This design was run with modified .lib files in place of the original ASAP7 PDK's. Gate delays, capacitances and power were changed (see the excerpt below), so these are not the results of the original ASAP7. The PDK's .lef, .gds and wire RC files are unchanged.

### src/rtl/serial_sub_if.sv
// serial_sub operand/result bundle.
// Requester drives start and operands; the subtractor returns status and result.
interface serial_sub_if #(
    parameter int WIDTH = 8
);
    logic             start;
    logic [WIDTH-1:0] a;
    logic [WIDTH-1:0] b;
    logic             borrow_in;
    logic             busy;
    logic             done;
    logic [WIDTH-1:0] diff;
    logic             borrow_out;

    modport master (
        output start, a, b, borrow_in,
        input  busy, done, diff, borrow_out
    );

    modport slave (
        input  start, a, b, borrow_in,
        output busy, done, diff, borrow_out
    );
endinterface

### src/rtl/serial_sub.sv
// Bit-serial subtractor: a - b - borrow_in, LSB first,
// one full-subtractor cell plus a registered borrow.
module serial_sub #(
    parameter int WIDTH = 8
) (
    input  logic       clk,
    input  logic       rst,
    serial_sub_if.slave bus
);
    localparam int CW = $clog2(WIDTH + 1);

    typedef enum logic [1:0] {
        IDLE,
        BUSY,
        DONE
    } state_t;

    state_t           state;
    state_t           state_nxt;
    logic [WIDTH-1:0] sa;
    logic [WIDTH-1:0] sb;
    logic [WIDTH-1:0] sd;
    logic [WIDTH-1:0] sd_nxt;
    logic [WIDTH-1:0] diff_q;
    logic             br;
    logic             bo_q;
    logic [CW-1:0]    cnt;
    logic             x;
    logic             y;
    logic             z;
    logic             d;
    logic             bnext;
    logic             accept;
    logic             last;

    // full-subtractor cell
    assign x      = sa[0];
    assign y      = sb[0];
    assign z      = br;
    assign d      = x ^ y ^ z;
    assign bnext  = (~x & y) | (~(x ^ y) & z);
    assign sd_nxt = (sd >> 1) | (WIDTH'(d) << (WIDTH - 1));

    assign last   = (cnt == CW'(WIDTH - 1));
    assign accept = (state != BUSY) && bus.start;

    always_comb begin
        state_nxt = state;
        unique case (state)
            IDLE: if (bus.start) state_nxt = BUSY;
            BUSY: if (last) state_nxt = DONE;
            DONE: state_nxt = bus.start ? BUSY : IDLE;
            default: state_nxt = IDLE;
        endcase
    end

    always_ff @(posedge clk) begin
        if (rst) begin
            state  <= IDLE;
            sa     <= '0;
            sb     <= '0;
            sd     <= '0;
            br     <= 1'b0;
            cnt    <= '0;
            diff_q <= '0;
            bo_q   <= 1'b0;
        end else begin
            state <= state_nxt;
            if (accept) begin
                sa  <= bus.a;
                sb  <= bus.b;
                br  <= bus.borrow_in;
                cnt <= '0;
            end else if (state == BUSY) begin
                sa  <= sa >> 1;
                sb  <= sb >> 1;
                sd  <= sd_nxt;
                br  <= bnext;
                cnt <= cnt + CW'(1);
                // result registers only move on the edge into DONE
                if (last) begin
                    diff_q <= sd_nxt;
                    bo_q   <= bnext;
                end
            end
        end
    end

    assign bus.busy       = (state == BUSY);
    assign bus.done       = (state == DONE);
    assign bus.diff       = diff_q;
    assign bus.borrow_out = bo_q;
endmodule
### src/flat_wrapper.sv
// flat-port wrapper written by rule: the top's interface ports become plain ports
module serial_sub_flat 
#(
    parameter int WIDTH = 8
)
  (clk, rst, bus_start, bus_a, bus_b, bus_borrow_in, bus_busy, bus_done, bus_diff, bus_borrow_out);
  serial_sub_if #(.WIDTH(WIDTH)) bus_i ();
  input  logic clk;
  input  logic rst;
  input wire logic [$bits(bus_i.start)-1:0] bus_start;
  input wire logic [$bits(bus_i.a)-1:0] bus_a;
  input wire logic [$bits(bus_i.b)-1:0] bus_b;
  input wire logic [$bits(bus_i.borrow_in)-1:0] bus_borrow_in;
  output wire logic [$bits(bus_i.busy)-1:0] bus_busy;
  output wire logic [$bits(bus_i.done)-1:0] bus_done;
  output wire logic [$bits(bus_i.diff)-1:0] bus_diff;
  output wire logic [$bits(bus_i.borrow_out)-1:0] bus_borrow_out;
  assign bus_i.start = bus_start;
  assign bus_i.a = bus_a;
  assign bus_i.b = bus_b;
  assign bus_i.borrow_in = bus_borrow_in;
  assign bus_busy = bus_i.busy;
  assign bus_done = bus_i.done;
  assign bus_diff = bus_i.diff;
  assign bus_borrow_out = bus_i.borrow_out;
  serial_sub #(.WIDTH(WIDTH)) u_core (.clk(clk), .rst(rst), .bus(bus_i));
endmodule
### config.mk
export PLATFORM = asap7
export DESIGN_NAME = serial_sub_flat
export DESIGN_NICKNAME = d
export VERILOG_FILES = /design/src/rtl/serial_sub_if.sv /design/src/rtl/serial_sub.sv /design/src/flat_wrapper.sv
export SDC_FILE = /design/constraint.sdc
export NUM_CORES = 1
export LEC_CHECK = 0
export BUFFER_PORTS_ARGS = -buffer_cell BUFx2_ASAP7_75t_R
export CAP_MARGIN = 20
export CORE_MARGIN = 3
export CORE_UTILIZATION = 40
export CORNER = TC
export CTS_CLUSTER_DIAMETER = 10
export DETAILED_ROUTE_END_ITERATION = 7
export GPL_ROUTABILITY_DRIVEN = 0
export PLACE_DENSITY_LB_ADDON = 0.12
export SYNTH_ARGS = -nofsm -noshare
export SYNTH_HDL_FRONTEND = slang
export SYNTH_SLANG_ARGS = --single-unit
export TC_NLDM_LIB_FILES = /design/modified/asap7sc7p5t_AO_RVT_TT_nldm_211120.lib /design/modified/asap7sc7p5t_INVBUF_RVT_TT_nldm_220122.lib /design/modified/asap7sc7p5t_OA_RVT_TT_nldm_211120.lib /design/modified/asap7sc7p5t_SIMPLE_RVT_TT_nldm_211120.lib /design/modified/asap7sc7p5t_SEQ_RVT_TT_nldm_220123.lib
### constraint.sdc
# times in ps, capacitances in fF
create_clock -name clk -period 390 [get_ports clk]
set_clock_uncertainty 15 [all_clocks]
set_input_delay 19.5 -clock clk [delete_from_list [all_inputs] [get_ports clk]]
set_output_delay 19.5 -clock clk [all_outputs]
set_load 1 [all_outputs]
### asap7_excerpts/config.mk
# Excerpt of asap7/config.mk
# A value set with ?= is a default, which the design's own settings replace.
export DONT_USE_CELLS          = *x1p*_ASAP7* *xp*_ASAP7*
export DONT_USE_CELLS          += SDF* ICG*
export MIN_ROUTING_LAYER       ?= M2
export MIN_CLK_ROUTING_LAYER   ?= M4
export MAX_ROUTING_LAYER       ?= M7
### asap7_excerpts/tech.lef
# Excerpt of asap7/lef/asap7_tech_1x_201209.lef
LAYER M2
  TYPE ROUTING ;
  DIRECTION HORIZONTAL ;
  WIDTH 0.018 ;
  PITCH 0.045 0.036 ;
END M2
LAYER M3
  TYPE ROUTING ;
  DIRECTION VERTICAL ;
  PITCH 0.036 ;
  WIDTH 0.018 ;
END M3
LAYER M4
  TYPE ROUTING ;
  DIRECTION HORIZONTAL ;
  PITCH 0.048 ;
  WIDTH 0.024 ;
END M4
LAYER M5
  TYPE ROUTING ;
  DIRECTION VERTICAL ;
  PITCH 0.048 ;
  WIDTH 0.024 ;
END M5
LAYER M6
  TYPE ROUTING ;
  DIRECTION HORIZONTAL ;
  PITCH 0.064 ;
  WIDTH 0.032 ;
END M6
LAYER M7
  TYPE ROUTING ;
  DIRECTION VERTICAL ;
  PITCH 0.064 ;
  WIDTH 0.032 ;
  TYPE ROUTING ;
  DIRECTION VERTICAL ;
END M7
# Excerpt of asap7/lef/asap7sc7p5t_28_R_1x_220121a.lef
SITE asap7sc7p5t
  CLASS CORE ;
  SIZE 0.054 BY 0.270 ;
END asap7sc7p5t
### asap7_excerpts/setRC.tcl
# Excerpt of asap7/setRC.tcl
# Resistance in kohm and capacitance in fF, per um of wire. Final timing uses extracted values instead.
set_layer_rc -layer M2 -resistance 4.62311E-02 -capacitance 1.84542E-01
set_layer_rc -layer M3 -resistance 3.63251E-02 -capacitance 1.53955E-01
set_layer_rc -layer M4 -resistance 2.03083E-02 -capacitance 1.89434E-01
set_layer_rc -layer M5 -resistance 1.93005E-02 -capacitance 1.71593E-01
set_layer_rc -layer M6 -resistance 1.18619E-02 -capacitance 1.76146E-01
set_layer_rc -layer M7 -resistance 1.25311E-02 -capacitance 1.47030E-01
set_wire_rc -signal -resistance 3.23151E-02 -capacitance 1.73323E-01
set_wire_rc -clock -resistance 5.13971E-02 -capacitance 1.44549E-01
### asap7_excerpts/modified/cells.lib
/* Modified .lib (not the original ASAP7 values) */
/* Excerpt of the modified library that the flow read. It holds, for a selection of cell families,
   the type with the most total area after synthesis of the first run. Some cells of the worst setup
   path after synthesis of the first run are included. Some of that path's arcs have their delay
   table, with only the index points near the path's slews and loads. Of an arc's conditions, only
   those that set its delay on the path are kept. Further tables are examples, with their first few
   index points only. All files have the units and conditions of the first. Everything else is left
   out. */
/* /design/modified/asap7sc7p5t_AO_RVT_TT_nldm_211120.lib (modified) */
library (asap7sc7p5t_AO_RVT_TT_nldm_211120) {
  delay_model : table_lookup;
  capacitive_load_unit (1,ff);
  leakage_power_unit : "1pW";
  time_unit : "1ps";
  voltage_unit : "1V";
  nom_voltage : 0.7;
  lu_table_template (delay_template_7x7_x1) {
    variable_1 : input_net_transition;
    variable_2 : total_output_net_capacitance;
  }
  power_lut_template (power_template_7x7_x1) {
    variable_1 : input_transition_time;
    variable_2 : total_output_net_capacitance;
  }
  cell (AOI211x1_ASAP7_75t_R) {
    area : 0.17496;
    leakage_power () {
      value : 106.944;
    }
    pin (Y) {
      direction : output;
      function : "(!A1 * !B * !C) + (!A2 * !B * !C)";
      timing () {
        related_pin : "A1";
        timing_sense : negative_unate;
        timing_type : combinational;
        cell_rise (delay_template_7x7_x1) {
          index_1 ("5, 10, 20");
          index_2 ("0.72, 1.44, 2.88");
          values ( \
            "11.558, 15.2088, 22.4698", \
            "12.6916, 16.3523, 23.6262", \
            "14.5772, 18.2822, 25.5644" \
          );
        }
      }
      internal_power () {
        related_pin : "C";
        when : "(!A1 * !A2 * !B)";
        rise_power (power_template_7x7_x1) {
          index_1 ("5, 10");
          index_2 ("0.72, 1.44, 2.88");
          values ( \
            "0.343619, 0.348129, 0.352072", \
            "0.335215, 0.339566, 0.34614" \
          );
        }
      }
    }
    pin (A1) {
      direction : input;
      capacitance : 0.714576;
    }
    pin (A2) {
      direction : input;
      capacitance : 0.7874;
    }
    pin (B) {
      direction : input;
      capacitance : 0.766185;
    }
    pin (C) {
      direction : input;
      capacitance : 0.838845;
    }
  }
}
/* /design/modified/asap7sc7p5t_INVBUF_RVT_TT_nldm_220122.lib (modified) */
library (asap7sc7p5t_INVBUF_RVT_TT_nldm_211120) {
  lu_table_template (delay_template_7x7_x1) {
    variable_1 : input_net_transition;
    variable_2 : total_output_net_capacitance;
  }
  cell (BUFx2_ASAP7_75t_R) {
    area : 0.0729;
    leakage_power () {
      value : 177.354;
    }
    pin (Y) {
      direction : output;
      function : "A";
    }
    pin (A) {
      direction : input;
      capacitance : 0.470166;
    }
  }
  cell (BUFx6f_ASAP7_75t_R) {
    area : 0.1458;
    pin (Y) {
      direction : output;
      function : "A";
      timing () {
        related_pin : "A";
        timing_sense : positive_unate;
        timing_type : combinational;
        cell_fall (delay_template_7x7_x1) {
          index_1 ("5, 10, 20");
          index_2 ("2.88, 5.76, 11.52");
          values ( \
            "12.5261, 14.3024, 17.2726", \
            "13.9718, 15.7496, 18.7258", \
            "16.7957, 18.5483, 21.5249" \
          );
        }
      }
    }
    pin (A) {
      direction : input;
      capacitance : 1.05853;
    }
  }
  cell (INVx1_ASAP7_75t_R) {
    area : 0.04374;
    leakage_power () {
      value : 67.018;
    }
    pin (Y) {
      direction : output;
      function : "!A";
      timing () {
        related_pin : "A";
        timing_sense : negative_unate;
        timing_type : combinational;
        cell_rise (delay_template_7x7_x1) {
          index_1 ("5, 10, 20");
          index_2 ("0.72, 1.44");
          values ( \
            "4.62779, 6.59364", \
            "5.82857, 7.78265", \
            "7.76744, 10.23" \
          );
        }
      }
    }
    pin (A) {
      direction : input;
      capacitance : 0.638526;
    }
  }
}
/* /design/modified/asap7sc7p5t_OA_RVT_TT_nldm_211120.lib (modified) */
library (asap7sc7p5t_OA_RVT_TT_nldm_211120) {
  lu_table_template (delay_template_7x7_x1) {
    variable_1 : input_net_transition;
    variable_2 : total_output_net_capacitance;
  }
  power_lut_template (power_template_7x7_x1) {
    variable_1 : input_transition_time;
    variable_2 : total_output_net_capacitance;
  }
  cell (OA211x2_ASAP7_75t_R) {
    area : 0.11664;
    leakage_power () {
      value : 167.953;
    }
    pin (Y) {
      direction : output;
      function : "(A1 * B * C) + (A2 * B * C)";
      internal_power () {
        related_pin : "C";
        when : "(!A1 * A2 * B)";
        rise_power (power_template_7x7_x1) {
          index_1 ("5, 10, 20");
          index_2 ("1.44, 2.88");
          values ( \
            "0.218941, 0.226133", \
            "0.216648, 0.224002", \
            "0.215015, 0.221804" \
          );
        }
      }
    }
    pin (A1) {
      direction : input;
      capacitance : 0.580829;
    }
    pin (A2) {
      direction : input;
      capacitance : 0.615121;
    }
    pin (B) {
      direction : input;
      capacitance : 0.468636;
    }
    pin (C) {
      direction : input;
      capacitance : 0.4813;
    }
  }
  cell (OA21x2_ASAP7_75t_R) {
    area : 0.10206;
    pin (Y) {
      direction : output;
      function : "(A1 * B) + (A2 * B)";
      timing () {
        related_pin : "A2";
        timing_sense : positive_unate;
        timing_type : combinational;
        cell_fall (delay_template_7x7_x1) {
          index_1 ("10, 20");
          index_2 ("1.44, 2.88");
          values ( \
            "17.8301, 20.2899", \
            "20.067, 22.5259" \
          );
        }
      }
      timing () {
        related_pin : "B";
        timing_sense : positive_unate;
        timing_type : combinational;
        when : "(A1 * !A2)";
        cell_fall (delay_template_7x7_x1) {
          index_1 ("5, 10");
          index_2 ("1.44, 2.88");
          values ( \
            "12.0053, 14.1266", \
            "13.2842, 15.4034" \
          );
        }
      }
    }
    pin (A1) {
      direction : input;
      capacitance : 0.660074;
    }
    pin (A2) {
      direction : input;
      capacitance : 0.69602;
    }
    pin (B) {
      direction : input;
      capacitance : 0.681458;
    }
  }
}
/* /design/modified/asap7sc7p5t_SIMPLE_RVT_TT_nldm_211120.lib (modified) */
library (asap7sc7p5t_SIMPLE_RVT_TT_nldm_211120) {
  lu_table_template (delay_template_7x7_x1) {
    variable_1 : input_net_transition;
    variable_2 : total_output_net_capacitance;
  }
  cell (AND2x2_ASAP7_75t_R) {
    area : 0.08748;
    leakage_power () {
      value : 307.061;
    }
    pin (Y) {
      direction : output;
      function : "(A * B)";
      timing () {
        related_pin : "A";
        timing_sense : positive_unate;
        timing_type : combinational;
        cell_rise (delay_template_7x7_x1) {
          index_1 ("5, 10");
          index_2 ("1.44, 2.88");
          values ( \
            "10.2032, 12.0847", \
            "10.8392, 12.715" \
          );
        }
      }
    }
    pin (A) {
      direction : input;
      capacitance : 0.488159;
    }
    pin (B) {
      direction : input;
      capacitance : 0.531585;
    }
  }
  cell (FAx1_ASAP7_75t_R) {
    area : 0.20412;
    leakage_power () {
      value : 367.087;
    }
    pin (CON) {
      direction : output;
      function : "(!A * !B) + (!A * !CI) + (!B * !CI)";
      timing () {
        related_pin : "A";
        timing_sense : negative_unate;
        timing_type : combinational;
        cell_rise (delay_template_7x7_x1) {
          index_1 ("5, 10, 20");
          index_2 ("0.72, 1.44, 2.88");
          values ( \
            "13.4062, 17.3389, 25.1612", \
            "14.5229, 18.4931, 26.3058", \
            "16.5211, 20.4863, 28.3302" \
          );
        }
      }
    }
    pin (SN) {
      direction : output;
      function : "(A * B * !CI) + (A * !B * CI) + (!A * B * CI) + (!A * !B * !CI)";
    }
    pin (A) {
      direction : input;
      capacitance : 1.51638;
    }
    pin (B) {
      direction : input;
      capacitance : 1.65727;
    }
    pin (CI) {
      direction : input;
      capacitance : 1.2404;
    }
  }
  cell (NAND2x1_ASAP7_75t_R) {
    area : 0.08748;
    leakage_power () {
      value : 102.184;
    }
    pin (Y) {
      direction : output;
      function : "(!A) + (!B)";
      timing () {
        related_pin : "A";
        timing_sense : negative_unate;
        timing_type : combinational;
        cell_rise (delay_template_7x7_x1) {
          index_1 ("5, 10");
          index_2 ("0.72, 1.44");
          values ( \
            "7.05643, 9.07208", \
            "8.2229, 10.3047" \
          );
        }
      }
    }
    pin (A) {
      direction : input;
      capacitance : 0.881263;
    }
    pin (B) {
      direction : input;
      capacitance : 0.881395;
    }
  }
  cell (NOR2x1_ASAP7_75t_R) {
    area : 0.08748;
    leakage_power () {
      value : 174.794;
    }
    pin (Y) {
      direction : output;
      function : "(!A * !B)";
      timing () {
        related_pin : "A";
        timing_sense : negative_unate;
        timing_type : combinational;
        cell_rise (delay_template_7x7_x1) {
          index_1 ("5, 10");
          index_2 ("0.72, 1.44, 2.88");
          values ( \
            "5.69764, 7.42002, 10.8131", \
            "6.6207, 8.35668, 11.7674" \
          );
        }
      }
    }
    pin (A) {
      direction : input;
      capacitance : 1.17159;
    }
    pin (B) {
      direction : input;
      capacitance : 1.1901;
    }
  }
  cell (OR3x1_ASAP7_75t_R) {
    area : 0.08748;
    leakage_power () {
      value : 119.532;
    }
    pin (Y) {
      direction : output;
      function : "(A) + (B) + (C)";
      timing () {
        related_pin : "B";
        timing_sense : positive_unate;
        timing_type : combinational;
        cell_fall (delay_template_7x7_x1) {
          index_1 ("5, 10");
          index_2 ("0.72, 1.44");
          values ( \
            "15.0866, 17.0661", \
            "15.7138, 17.6859" \
          );
        }
      }
    }
    pin (A) {
      direction : input;
      capacitance : 0.751216;
    }
    pin (B) {
      direction : input;
      capacitance : 0.702389;
    }
    pin (C) {
      direction : input;
      capacitance : 0.702752;
    }
  }
}
/* /design/modified/asap7sc7p5t_SEQ_RVT_TT_nldm_220123.lib (modified) */
library (asap7sc7p5t_SEQ_RVT_TT_nldm_220123) {
  lu_table_template (delay_template_7x7) {
    variable_1 : input_net_transition;
    variable_2 : total_output_net_capacitance;
  }
  power_lut_template (passive_power_template_7x1) {
    variable_1 : input_transition_time;
  }
  cell (DFFHQNx1_ASAP7_75t_R) {
    area : 0.2916;
    leakage_power () {
      value : 277.982;
    }
    pin (QN) {
      direction : output;
      function : "IQN";
      timing () {
        related_pin : "CLK";
        timing_sense : non_unate;
        timing_type : rising_edge;
        cell_fall (delay_template_7x7) {
          index_1 ("5, 10");
          index_2 ("0.72, 1.44");
          values ( \
            "25.876, 28.8586", \
            "26.8671, 29.8489" \
          );
        }
      }
    }
    pin (CLK) {
      direction : input;
      capacitance : 0.493725;
      internal_power () {
        when : "(!D * !QN)";
        fall_power (passive_power_template_7x1) {
          index_1 ("5, 10");
          values ( \
            "0.803372, 0.798567" \
          );
        }
      }
    }
    pin (D) {
      direction : input;
      capacitance : 0.581175;
    }
    ff (IQN,IQNN) {
      clocked_on : "CLK";
      next_state : "!D";
    }
  }
}
# results with the modified .lib
## After elaboration in Yosys (flattened, before gate mapping)

Index checks and enable logic that the tools add are counted.

- Input bits: 20
- Logic and storage cells: 41
- Bits in latches: 0
- Bits in read-only memories: 0
- Memory bits (writable): 0
- Memories kept: 0
- Register bits after elaboration: 40
- Output and inout port bits: 11

- Equal/unequal tests: 6
- $add $sub $neg: 1
- $lt $le $gt $ge: 0
- Multiplexer cells: 10
- $mul: 0
- Reductions and logical operators: 7
- Bitwise gates (word level): 9
- Div/mod/pow operators: 0
- Shifts and indexed selects: 0

Operator list:

| kind | count |
|---|---|
| 8-bit two-way mux | 4 |
| 7-bit by 8-bit OR with 8-bit output | 1 |
| 2-bit one-hot mux with 3 select lines | 1 |
| 4-bit by 1-bit adder with 4-bit output (second input constant) | 1 |
| 4-bit by 3-bit equality test with 1-bit output (second input constant) | 1 |
| 2-bit two-way mux | 2 |
| 2-bit by 1-bit inequality test with 1-bit output (second input constant) | 2 |
| 2-bit AND reduction | 2 |
| 1-bit two-way mux | 3 |
| 1-bit NOT | 3 |
| 3-bit AND reduction | 1 |
| 1-bit AND | 2 |
| 2-bit by 1-bit equality test with 1-bit output (second input constant) | 1 |
| 2-bit equality test (second input constant) | 1 |
| 2-bit logical NOT | 1 |
| 2-bit inequality test (second input constant) | 1 |
| 2-bit nonzero test | 1 |
| 2-bit OR reduction | 1 |
| 1-bit XOR | 2 |
| 1-bit logical AND | 1 |
| 1-bit OR | 1 |

## Longest topological paths before layout

Gate-level depths: netlist of the first run.

- Depth in word-level cells: 6
- Depth in mapped cells: 6

## Worst setup path before layout of the first run

No wires, ideal clock.

- Path type: register to register
- Start: reg u_core.cnt[1]
- End: reg u_core.diff_q[7] (netlist: u_core.bus.diff[7])
- Arrival time: 125.9 ps
- Stages on the path, launching flop included: 7
- Path buffers: 2
- Period minus slack after synthesis: 143.8 ps
- Slack: 246.2 ps
- Data required time: 372.1 ps
- Cell sequence: DFFHQNx1 -> BUFx6f -> OR3x1 -> OR4x1 -> BUFx6f -> OA21x2 -> OA21x2

- Word-level cells in the longest chain between the ends: 2

RTL lines:

| element | line | source |
|---|---|---|
| start: declaration | serial_sub.sv:27 | `logic [CW-1:0] cnt;` |
| start signal: assignment | serial_sub.sv:79 | `cnt <= cnt + CW'(1);` |
| 4-bit by 3-bit equality test with 1-bit output | serial_sub.sv:44 | `assign last = (cnt == CW'(WIDTH - 1));` |
| 3-bit AND reduction (no source line) | - |  |
| end signal: assignment | serial_sub.sv:82 | `diff_q <= sd_nxt;` |
| end: declaration | serial_sub.sv:24 | `logic [WIDTH-1:0] diff_q;` |

Every way passes these cells.
A chain may end at the register's enable or synchronous reset.

## Worst setup path after layout of the first run

- Start: reg u_core.state[0]
- End: out bus_busy

- Word-level cells in the longest chain between the ends: 1

RTL lines:

| element | line | source |
|---|---|---|
| start: declaration | serial_sub.sv:18 | `state_t state;` |
| start signal: assignment | serial_sub.sv:68 | `state <= state_nxt;` |
| 2-bit by 1-bit equality test with 1-bit output | serial_sub.sv:89 | `assign bus.busy = (state == BUSY);` |
| end: declaration | flat_wrapper.sv:14 | `output wire logic [$bits(bus_i.busy)-1:0] bus_busy;` |

Every way passes these cells.

## Use of the excerpt's cells after synthesis of the first run

Cells by type:

| cell type | count | area of all instances (µm²) |
|---|---|---|
| DFFHQNx1 | 39 | 11.372 |
| AOI211x1 | 16 | 2.799 |
| OA211x2 | 23 | 2.683 |
| NAND2x1 | 24 | 2.100 |
| INVx1 | 24 | 1.050 |
| OA21x2 | 6 | 0.612 |
| BUFx2 | 8 | 0.583 |
| BUFx6f | 3 | 0.437 |
| NOR2x1 | 4 | 0.350 |
| AND2x2 | 3 | 0.262 |
| OR3x1 | 3 | 0.262 |
| FAx1 | 1 | 0.204 |
| other types (8) | 34 | 3.397 |
| all cells | 188 | 26.113 |

## Slew, load and delay along the worst setup path after synthesis of the first run

No wires, ideal clock.

- Path type: register to register
- Clock arrival at the launching flip-flop: 0.0 ps

Arc by arc:

| cell type | pins | edges | input slew (ps) | load capacitance (fF) | arc delay (ps) | output arrival (ps) |
|---|---|---|---|---|---|---|
| DFFHQNx1 | CLK -> QN | rise -> fall | 0.0 | 1.06 | 26.3 | 26.3 |
| BUFx6f | A -> Y | fall -> fall | 12.3 | 4.92 | 15.9 | 42.2 |
| OR3x1 | B -> Y | fall -> fall | 8.1 | 1.42 | 17.4 | 59.6 |
| OR4x1 | D -> Y | fall -> fall | 9.2 | 1.06 | 21.7 | 81.3 |
| BUFx6f | A -> Y | fall -> fall | 9.1 | 8.36 | 16.8 | 98.1 |
| OA21x2 | A2 -> Y | fall -> fall | 11.2 | 0.67 | 16.8 | 114.9 |
| OA21x2 | B -> Y | fall -> fall | 6.3 | 0.58 | 11.1 | 125.9 |

- Arrival time: 125.9 ps
- Data required time: 372.1 ps
- Slack: 246.2 ps

# results with the modified .lib
==> run metrics, run 1 <==
share of power burned in the clock network 21.1%; WL M4 33 um; minimum setup slack among reg-to-reg paths 144 ps; worst-skew pair later-pin latency 39 ps; part of the power in combinational logic 15.4%; M2 layer usage reported by global route 6.903%; Worst Hold Launch bus_b[7]; crit-path max cell delay 83 ps; Data arrival, critical path 261 ps; Leak Pwr 28.15 nW; effective utilization at floorplan 41.45%; Clock transition at path regs 26 ps; RSZ-0062 raised after global routing false; most common cell after layout, fill and taps aside BUFx2; switching power as a share of total power 20.24%; xor and xnor fraction of the mapped netlist area 0%; wire length of the first global-routing pass 766 um; antenna cell count 0; fin crit share 75.73%; pwr dens 9543 nW/um2; count of standard-cell rows 29; Final setup violation count 0; most utilized layer in the global route result M2; Syn Nets 209; Port Buffer Count 30; post-synthesis share of cell area spent on full adders, half adders and majority gates 0.7817%; maximum clock insertion buffer count 2; DRT iter0 DRCs 21; # fillers 347; endpoint of the worst hold-timing path u_core.sb[7]; detailed-routed wire length on M3 188 um; Net Sw Power 58.32 uW; internal cell power 229.8 uW; top area cells in the synthesized netlist DFFHQNx1 44%, AOI211x1 11%, OA211x2 10%; Vert. Die Dim 14.08 um; final critical path time including I/O delays and setup 295.4 ps; post-synthesis share of cell area spent on and, or, nand and nor gates 13.79%; sequential cell fraction of total power 63.5%; synthesized-area fraction occupied by ao, oa, aoi and oai cells 31.83%; pins over their slew limit 0; largest net degree at the start of global routing 37; all-layer global routing usage 3.017%; post-detailed-placement cell area 28.42 um2; io pins 31; summed area of non-filler cells in the final layout 30.20 um2; number of antenna-violating nets in the routed design 0; area leader, netlist DFFHQNx1; Synthesis Warnings 1; average cell area after synthesis 0.1389 um2; overall overflow remaining after global route 0; cell total after placement 259; growth of design area from synthesis to finish 15.63%; cell type group with the largest total delay on the critical path buffers and inverters; synthesis-stage register bit count 39; Detailed Place HPWL 337 um; sum of negative setup slack 0 ps; share of flip-flops with an asynchronous set or reset after synthesis 0%; H-Tree Depth 2; Worst path most repeated cell INVx1; Max IR drop VDD 2144 uV; cells along the critical path INVx1, NAND2x1, INVx1, BUFx2; Req. time, crit path 356 ps; Die X 14.08 um; M2 wire length 202 um; Post CTS Setup Buffer Count 0; count of cells along the worst hold path 4; final net count 247; CTS tree done; minimum setup slack in the final design 94.64 ps; CP Launch Type register; length in cells of the worst reg-to-reg path 4; highest-delay cell along the critical path INVx1; sequential element share of the synthesized area 43.55%; Die ar. 198.2 um2; DP Worst Slack 134.7 ps; Post-Syn Area 26.11 um2; DR vias/cell 5.742; largest family of logic cells by synthesized area compound AO/OA/AOI/OAI gates; transition time at the pin with the least slew margin 176.0 ps; max-cap check violation count 0; final hold violation count 0; Gates resized, CTS repair 0; outcome finished, final reports clean; number of buffers and inverters on the critical path 3; Critical Path End Type output pin; proportion of layout cells with a drive suffix above 1 38.22%; relative slew slack 45.00%; share of the synthesized area in the top cell type 43.55%; Layout Cells excl Fill 283; M4 usage in global routing 1.503%; number of global-route vias before repair 1,622; core footprint 63.00 um2; Pre-Repair DR Iteration Count 4; critical path class reg -> out; Hold Path Class in -> reg; TritonCTS Buffers 5; endpoint of the lowest-slack register-to-register path u_core.sd[1]; most frequent cells in the layout 53 x BUFx2, 39 x DFFHQNx1, 24 x INVx1, 24 x NAND2x1, 23 x OA211x2; top_reg_cell synth DFFHQNx1; Via Count 1,625; maximum fanout along the worst path 31; CTS root buf BUFx2; Total Wirelength 470 um; final core utilization 47.93%; maximum clock frequency 3386 MHz; number of distinct library cells after synthesis 20; post-detailed-route DRC marker count 0; clock tree sinks 39; mean routed wirelength per cell 1.661 um; M3 Resource Use GR 4.655%; WHS 3.675 ps; total power 288.2 uW; worst r2r src u_core.state[0]; synthesized netlist cell count 188
==> logic make-up (layout without fill, tap and decap cells) <==
group	after synthesis	count (layout)
AOI/OAI and AO/OA	67	67
buffers and inverters	41	78
and+or+nand+nor	40	40
DFF	39	39
adders and majority gates	1	1
==> area by class of cell <==
cell class / instances / area (um2) / area share [%]
Timing Repair Buffer: 48 / 3.499 / 11.59
Sequential cell: 39 / 11.37 / 37.66
Inverter: 24 / 1.050 / 3.477
Tap cell: 58 / 1.691 / 5.601
Multi-Input combinational cell: 108 / 12.12 / 40.13
Clock buffer: 6 / 0.4666 / 1.545
==> per-layer routing <==
layer | share of wire, % | vias up
M1 | - | 711
M2 | 43 | 836
M3 | 40 | 54
M4 | 7.0 | 24
M5 | 9.6 | 0
M6 | 0 | 0
M7 | 0 | -
==> power by group through the flow <==
| stage | Sequential, mW | Clock (mW) | Combinational [mW] |
|---|---|---|---|
| global placement | 0.190 | 0 | 0.0401 |
| detailed placement | 0.190 | 0 | 0.0405 |
| floorplan | 0.189 | 0 | 0.0382 |
| global route | 0.183 | 0.0663 | 0.0468 |
| finish | 0.183 | 0.0609 | 0.0443 |
| CTS | 0.183 | 0.0632 | 0.0445 |
==> synthesized netlist by cell type, types with 3 or more instances <==
master and n:
AND2x2 3, AND3x1 3, AO21x1 12, AOI211x1 16
AOI21x1 10, BUFx2 8, BUFx3 5, BUFx6f 3
DFFHQNx1 39, INVx1 24, NAND2x1 24, NOR2x1 4
OA211x2 23, OA21x2 6, OR3x1 3
==> worst min-delay path: cells and delay by family <==
family,cells,cell delay [ps]
buf+inv,2,24
compound gates,1,16
simple gates,1,8
==> what timing repair did <==
| action | 4_1_cts | 5_1_grt |
|---|---|---|
| endpoints found under the setup margin | 0 | 0 |
| hold buffers | 17 | 1 |
| hold endpoints to repair | 17 | 1 |
==> state kept, by name (all words and copies together), names as in the netlist <==
signal,count
u_core.sb,8
u_core.cnt,4
u_core.state,2
u_core.bus.borrow_out,1
u_core.bus.diff,8
u_core.sd,7
u_core.sa,8
u_core.br,1
==> how the worst max path moves through the flow <==
stage	cells after the start	endpoint	slack, ps	startpoint
floorplan	6	u_core.bus.diff[7]	246	u_core.cnt[1]
global placement	4	bus_busy	139	u_core.state[0]
detailed placement	4	bus_busy	135	u_core.state[0]
CTS	4	bus_busy	89	u_core.state[0]
global route	4	bus_busy	76	u_core.state[0]
finish	4	bus_busy	95	u_core.state[0]
Power figures use the tool's default switching activity.
==> run 2: changes to the inputs <==
==> constraint.sdc (replaced) <==
# times in ps, capacitances in fF
create_clock -name clk -period 310 [get_ports clk]
set_clock_uncertainty 15 [all_clocks]
set_input_delay 15.5 -clock clk [delete_from_list [all_inputs] [get_ports clk]]
set_output_delay 15.5 -clock clk [all_outputs]
set_load 1 [all_outputs]
# results with the modified .lib
==> run 2 against run 1 <==
- flip-flop and latch count did not move
- combinational power grew 29%
- clock power grew 97%
- global-route usage barely moved
- die area is the same
- hold slack worse by 0.85 ps
- final area up 2.5%
- wire length is 0.21% higher
- setup slack worse by 14 ps
- critical path depth increased by 1
- total power is 42% higher
- via count increased by 4.8%
- largest cell class unchanged
==> run metrics, run 2 (synthesis results as in run 1) <==
outcome finished, final reports clean (unchanged); M2 layer usage reported by global route 6.885% (was 6.903%); number of antenna-violating nets in the routed design 0 (unchanged); Sequential cell area 11.37 um2 (unchanged); Leak Pwr 29.50 nW (was 28.15 nW); Total Wirelength 471 um (was 470 um); Port Buffer Count 30 (unchanged); CP Launch Type register (unchanged); clock tree sinks 39 (unchanged); cell total after placement 261 (was 259); overall overflow remaining after global route 0 (unchanged); Hold Path Class in -> reg (unchanged); CTS root buf BUFx2 (unchanged); mean routed wirelength per cell 1.630 um (was 1.661 um); fin crit share 73.87%; TritonCTS Buffers 5 (unchanged); core footprint 63.00 um2 (unchanged); worst-skew pair later-pin latency 41 ps (was 39 ps); effective utilization at floorplan 41.45% (unchanged); io pins 31 (unchanged); all-layer global routing usage 3.045% (was 3.017%); M3 Resource Use GR 4.776% (was 4.655%); Worst path most repeated cell INVx1 (unchanged); Data arrival, critical path 198 ps (was 261 ps); relative slew slack 60.85% (was 45.00%); Post CTS Setup Buffer Count 0 (unchanged); total power 407.7 uW (was 288.2 uW); Detailed Place HPWL 341.5 um (was 337 um); most common cell after layout, fill and taps aside BUFx2 (unchanged); DP Worst Slack 122.9 ps (was 134.7 ps); count of standard-cell rows 29 (unchanged); final net count 251 (was 247); final critical path time including I/O delays and setup 229.0 ps; RSZ-0062 raised after global routing false (unchanged); most utilized layer in the global route result M2 (unchanged); Via Count 1,703 (was 1,625); antenna cell count 0 (unchanged); Final setup violation count 0 (unchanged); Layout Cells excl Fill 289 (was 283); proportion of layout cells with a drive suffix above 1 39.83% (was 38.22%); DRT iter0 DRCs 58 (was 21); growth of design area from synthesis to finish 18.48% (was 15.63%); final hold violation count 0 (unchanged); largest net degree at the start of global routing 37 (unchanged); Critical Path End Type output pin (unchanged); maximum fanout along the worst path 23 (was 31); H-Tree Depth 2 (unchanged); crit-path max cell delay 42 ps (was 83 ps); maximum clock frequency 4367 MHz; number of global-route vias before repair 1,683 (was 1,622); CTS tree done (unchanged); Die X 14.08 um (unchanged); pins over their slew limit 0 (unchanged); Pre-Repair DR Iteration Count 3 (was 4); Die ar. 198.2 um2 (unchanged); hold-fix buffer count after cts 20 (was 17); cells along the critical path INVx1, NAND2x1, INVx1, BUFx3, BUFx2 (was INVx1, NAND2x1, INVx1, BUFx2); most frequent cells in the layout 55 x BUFx2, 39 x DFFHQNx1, 24 x INVx1, 24 x NAND2x1, 23 x OA211x2 (was 53 x BUFx2, 39 x DFFHQNx1, 24 x INVx1, 24 x NAND2x1, 23 x OA211x2); minimum setup slack in the final design 81.01 ps (was 94.64 ps); DR vias/cell 5.893 (was 5.742); Max IR drop VDD 3572 uV (was 2144 uV); Vert. Die Dim 14.08 um (unchanged); pwr dens 13,180 nW/um2 (was 9543 nW/um2); M4 usage in global routing 1.443% (was 1.503%); transition time at the pin with the least slew margin 125.3 ps (was 176.0 ps); post-detailed-route DRC marker count 0 (unchanged); # fillers 340 (was 347); critical path class reg -> out (unchanged); maximum clock insertion buffer count 2 (unchanged); wire length of the first global-routing pass 785 um (was 766 um); Multi-input gate area 12.12 um2 (unchanged); max-cap check violation count 0 (unchanged); Gates resized, CTS repair 0 (unchanged); Req. time, crit path 280 ps (was 356 ps); highest-delay cell along the critical path DFFHQNx1 (was INVx1); Clock transition at path regs 30 ps (was 26 ps); sum of negative setup slack 0 ps (unchanged)
## run 2: cell count changes in the layout (fill, tap and decap cells not counted)
cell / change
BUFx4: -1
BUFx6f: +1
INVx2: +1
BUFx16f: +1
BUFx3: +2
BUFx2: +2
## run 2: layout make-up
type | count | share of cell area [%]
Clock buffer | 7 | 2.686
Timing Repair Buffer | 52 | 12.35
Sequential cell | 39 | 36.76
Multi-Input combinational cell | 108 | 39.16
Clock inverter | 1 | 0.1885
Inverter | 24 | 3.393
Tap cell | 58 | 5.467
## run 2: layer usage
metal	wire length [um]	share of wire, %	vias to the layer above
M1	-	-	721
M2	205	44	889
M3	185	39	68
M4	36	7.6	25
M5	44	9.3	0
M6	0	0	0
M7	0	0	-
## run 2: final timing paths
| kind | cells past startpoint | slack [ps] | end | startpoint |
|---|---|---|---|---|
| setup reg to reg | 6 | 123 | u_core.state[0] | u_core.state[0] |
| hold / removal | 5 | 3 | u_core.br | bus_borrow_in |
| hold reg to reg | 1 | 16 | u_core.bus.borrow_out | u_core.bus.borrow_out |
| setup / recovery | 5 | 81 | bus_busy | u_core.state[0] |
## run 2: metrics by stage
step	cell area (um2)	hold WS, ps	utilization, %
2_1_floorplan	26.11	15.39	-
3_3_place_gp	28.59	16.21	45.38
3_5_place_dp	28.59	16.49	45.38
4_1_cts	30.94	1.703	49.11
5_1_grt	30.94	0.6197	49.11
6_report	30.94	2.822	49.11
## run 2: worst max-delay path: cells and delay by family (launching register included)
family / cells / cell delay [ps]
buffers and inverters: 4 / 102
flip-flops: 1 / 42
AND/OR/NAND/NOR: 1 / 8
## run 2: where the power goes
part           internal (mW)  switching, mW  total [mW]
clock                 0.0700         0.0505       0.120
combinational         0.0338         0.0234      0.0571
sequential             0.223        0.00678       0.230
total                  0.327         0.0806       0.408
==> run 3: changes to the inputs <==
==> constraint.sdc (replaced) <==
# times in ps, capacitances in fF
create_clock -name clk -period 230 [get_ports clk]
set_clock_uncertainty 15 [all_clocks]
set_input_delay 11.5 -clock clk [delete_from_list [all_inputs] [get_ports clk]]
set_output_delay 11.5 -clock clk [all_outputs]
set_load 1 [all_outputs]
# results with the modified .lib
==> run 3 against run 2 <==
- clock-buffer cell count is 1 higher
- final area is 3.3% higher
- sequential share of layout area decreased by 1.2 points
- die area is the same
- flip-flop and latch count stayed put
- critical path type unchanged
- critical endpoint unchanged
==> run metrics, run 3 (synthesis results as in run 1) <==
clock tree sinks 39 (unchanged); CP Launch Type register (unchanged); all-layer global routing usage 3.353% (was 3.045%); worst r2r src u_core.state[0] (unchanged); pwr dens 16,800 nW/um2 (was 13,180 nW/um2); maximum fanout along the worst path 21 (was 23); Port Buffer Count 30 (unchanged); highest-delay cell along the critical path DFFHQNx1 (unchanged); share of power burned in the clock network 26.5% (was 29.5%); Leak Pwr 30.68 nW (was 29.50 nW); maximum clock insertion buffer count 2 (unchanged); final net count 266 (was 251); CTS tree done (unchanged); post-detailed-placement cell area 28.85 um2 (was 28.59 um2); Via Count 1,775 (was 1,703); Total Wirelength 514 um (was 471 um); Net Sw Power 107.2 uW (was 80.62 uW); Max IR drop VDD 2975 uV (was 3572 uV); most frequent cells in the layout 67 x BUFx2, 39 x DFFHQNx1, 24 x INVx1, 24 x NAND2x1, 23 x OA211x2 (was 55 x BUFx2, 39 x DFFHQNx1, 24 x INVx1, 24 x NAND2x1, 23 x OA211x2); Post CTS Setup Buffer Count 0 (unchanged); Die ar. 198.2 um2 (unchanged); effective utilization at floorplan 41.45% (unchanged); summed area of non-filler cells in the final layout 31.94 um2 (was 30.94 um2); antenna cell count 0 (unchanged); final core utilization 50.71% (was 49.11%); Critical Path End Type output pin (unchanged); TritonCTS Buffers 5 (unchanged); pins over their slew limit 0 (unchanged); count of standard-cell rows 29 (unchanged); part of the power in combinational logic 15.7% (was 14.0%); sequential cell fraction of total power 57.8% (was 56.4%); core footprint 63.00 um2 (unchanged); maximum clock frequency 5130 MHz; wire length of the first global-routing pass 853 um (was 785 um); hold-fix buffer count after cts 29 (was 20); DR vias/cell 5.839 (was 5.893); crit-path max cell delay 42 ps (about the same); Final setup violation count 0 (unchanged); mean routed wirelength per cell 1.691 um (was 1.630 um); Pre-Repair DR Iteration Count 3 (unchanged); minimum setup slack among reg-to-reg paths 72 ps (was 123 ps); crit path from u_core.state[0] (unchanged); critical path class reg -> out (unchanged); largest net degree at the start of global routing 31 (was 37); Worst path most repeated cell INVx1 (unchanged); fin crit share 84.76%; relative slew slack 77.55% (was 60.85%); Die X 14.08 um (unchanged); Gates resized, CTS repair 0 (unchanged); cell total after placement 264 (was 261); switching power as a share of total power 19.97% (was 19.77%); number of antenna-violating nets in the routed design 0 (unchanged); H-Tree Depth 2 (unchanged); overall overflow remaining after global route 0 (unchanged); Worst Hold Launch bus_b[1] (was bus_borrow_in); worst-skew pair later-pin latency 40 ps (was 41 ps); post-detailed-route DRC marker count 0 (unchanged); io pins 31 (unchanged); Layout Cells excl Fill 304 (was 289); number of global-route vias before repair 1,807 (was 1,683); Data arrival, critical path 168 ps (was 198 ps); Hold Path Class in -> reg (unchanged); Req. time, crit path 204 ps (was 280 ps); Detailed Place HPWL 372.8 um (was 341.5 um); most common cell after layout, fill and taps aside BUFx2 (unchanged); CTS root buf BUFx2 (unchanged); transition time at the pin with the least slew margin 71.85 ps (was 125.3 ps); proportion of layout cells with a drive suffix above 1 43.50% (was 39.83%); RSZ-0062 raised after global routing false (unchanged); DRT iter0 DRCs 31 (was 58); Clock transition at path regs 28 ps (was 30 ps); sum of negative setup slack 0 ps (unchanged); final hold violation count 0 (unchanged); outcome finished, final reports clean (unchanged); final critical path time including I/O delays and setup 194.9 ps; max-cap check violation count 0 (unchanged); Vert. Die Dim 14.08 um (unchanged); internal cell power 429.5 uW (was 327.1 uW); cells along the critical path INVx1, NAND2x1, INVx1, BUFx3, BUFx2 (unchanged); growth of design area from synthesis to finish 22.33% (was 18.48%)
[run 3: final timing paths]
kind / endpoint / cells past startpoint
worst max-delay path: bus_busy / 5
worst min-delay path: u_core.sb[1] / 5
worst max register to register: u_core.sa[1] / 5
worst min register to register: u_core.bus.diff[4] / 1
[run 3: layout make-up]
class                   instances  area, um2
inverters                      24      1.050
repair buffers                 67      4.957
multi-input cells             108      12.12
clock buffers                   8     0.7582
well taps                      58      1.691
fillers                       351      31.06
flip-flops and latches         39      11.37
[run 3: power by group through the flow]
stage	Sequential [mW]	Clock, mW	Combinational (mW)
final	0.310	0.142	0.0842
after global routing	0.311	0.152	0.0887
after CTS	0.310	0.145	0.0836
after detailed placement	0.322	0	0.0721
after global placement	0.322	0	0.0713
after floorplan	0.320	0	0.0647
[run 3: metrics by stage]
step | setup slack, ps | total power, mW | hold slack (ps)
2_1_floorplan | 86.19 | 0.3851 | 12.73
3_3_place_gp | 76.94 | 0.3934 | 16.27
3_5_place_dp | 72.83 | 0.3944 | 16.59
4_1_cts | 33.59 | 0.5392 | 0.09363
5_1_grt | 24.84 | 0.5514 | 0.01678
6_report | 35.06 | 0.5368 | 1.960
[run 3: metal layers]
| metal | up-vias | track usage [%] | routed length (um) |
|---|---|---|---|
| M1 | 751 | - | - |
| M2 | 939 | 7.359 | 216 |
| M3 | 60 | 5.765 | 228 |
| M4 | 25 | 1.463 | 32 |
| M5 | 0 | 1.935 | 37 |
| M6 | 0 | 0 | 0 |
| M7 | - | 0 | 0 |
[run 3: worst max-delay path, delay by kind of cell, from the launching register on]
family	cells	cell delay, ps
flops	1	42
simple gates	1	11
buf+inv	4	71
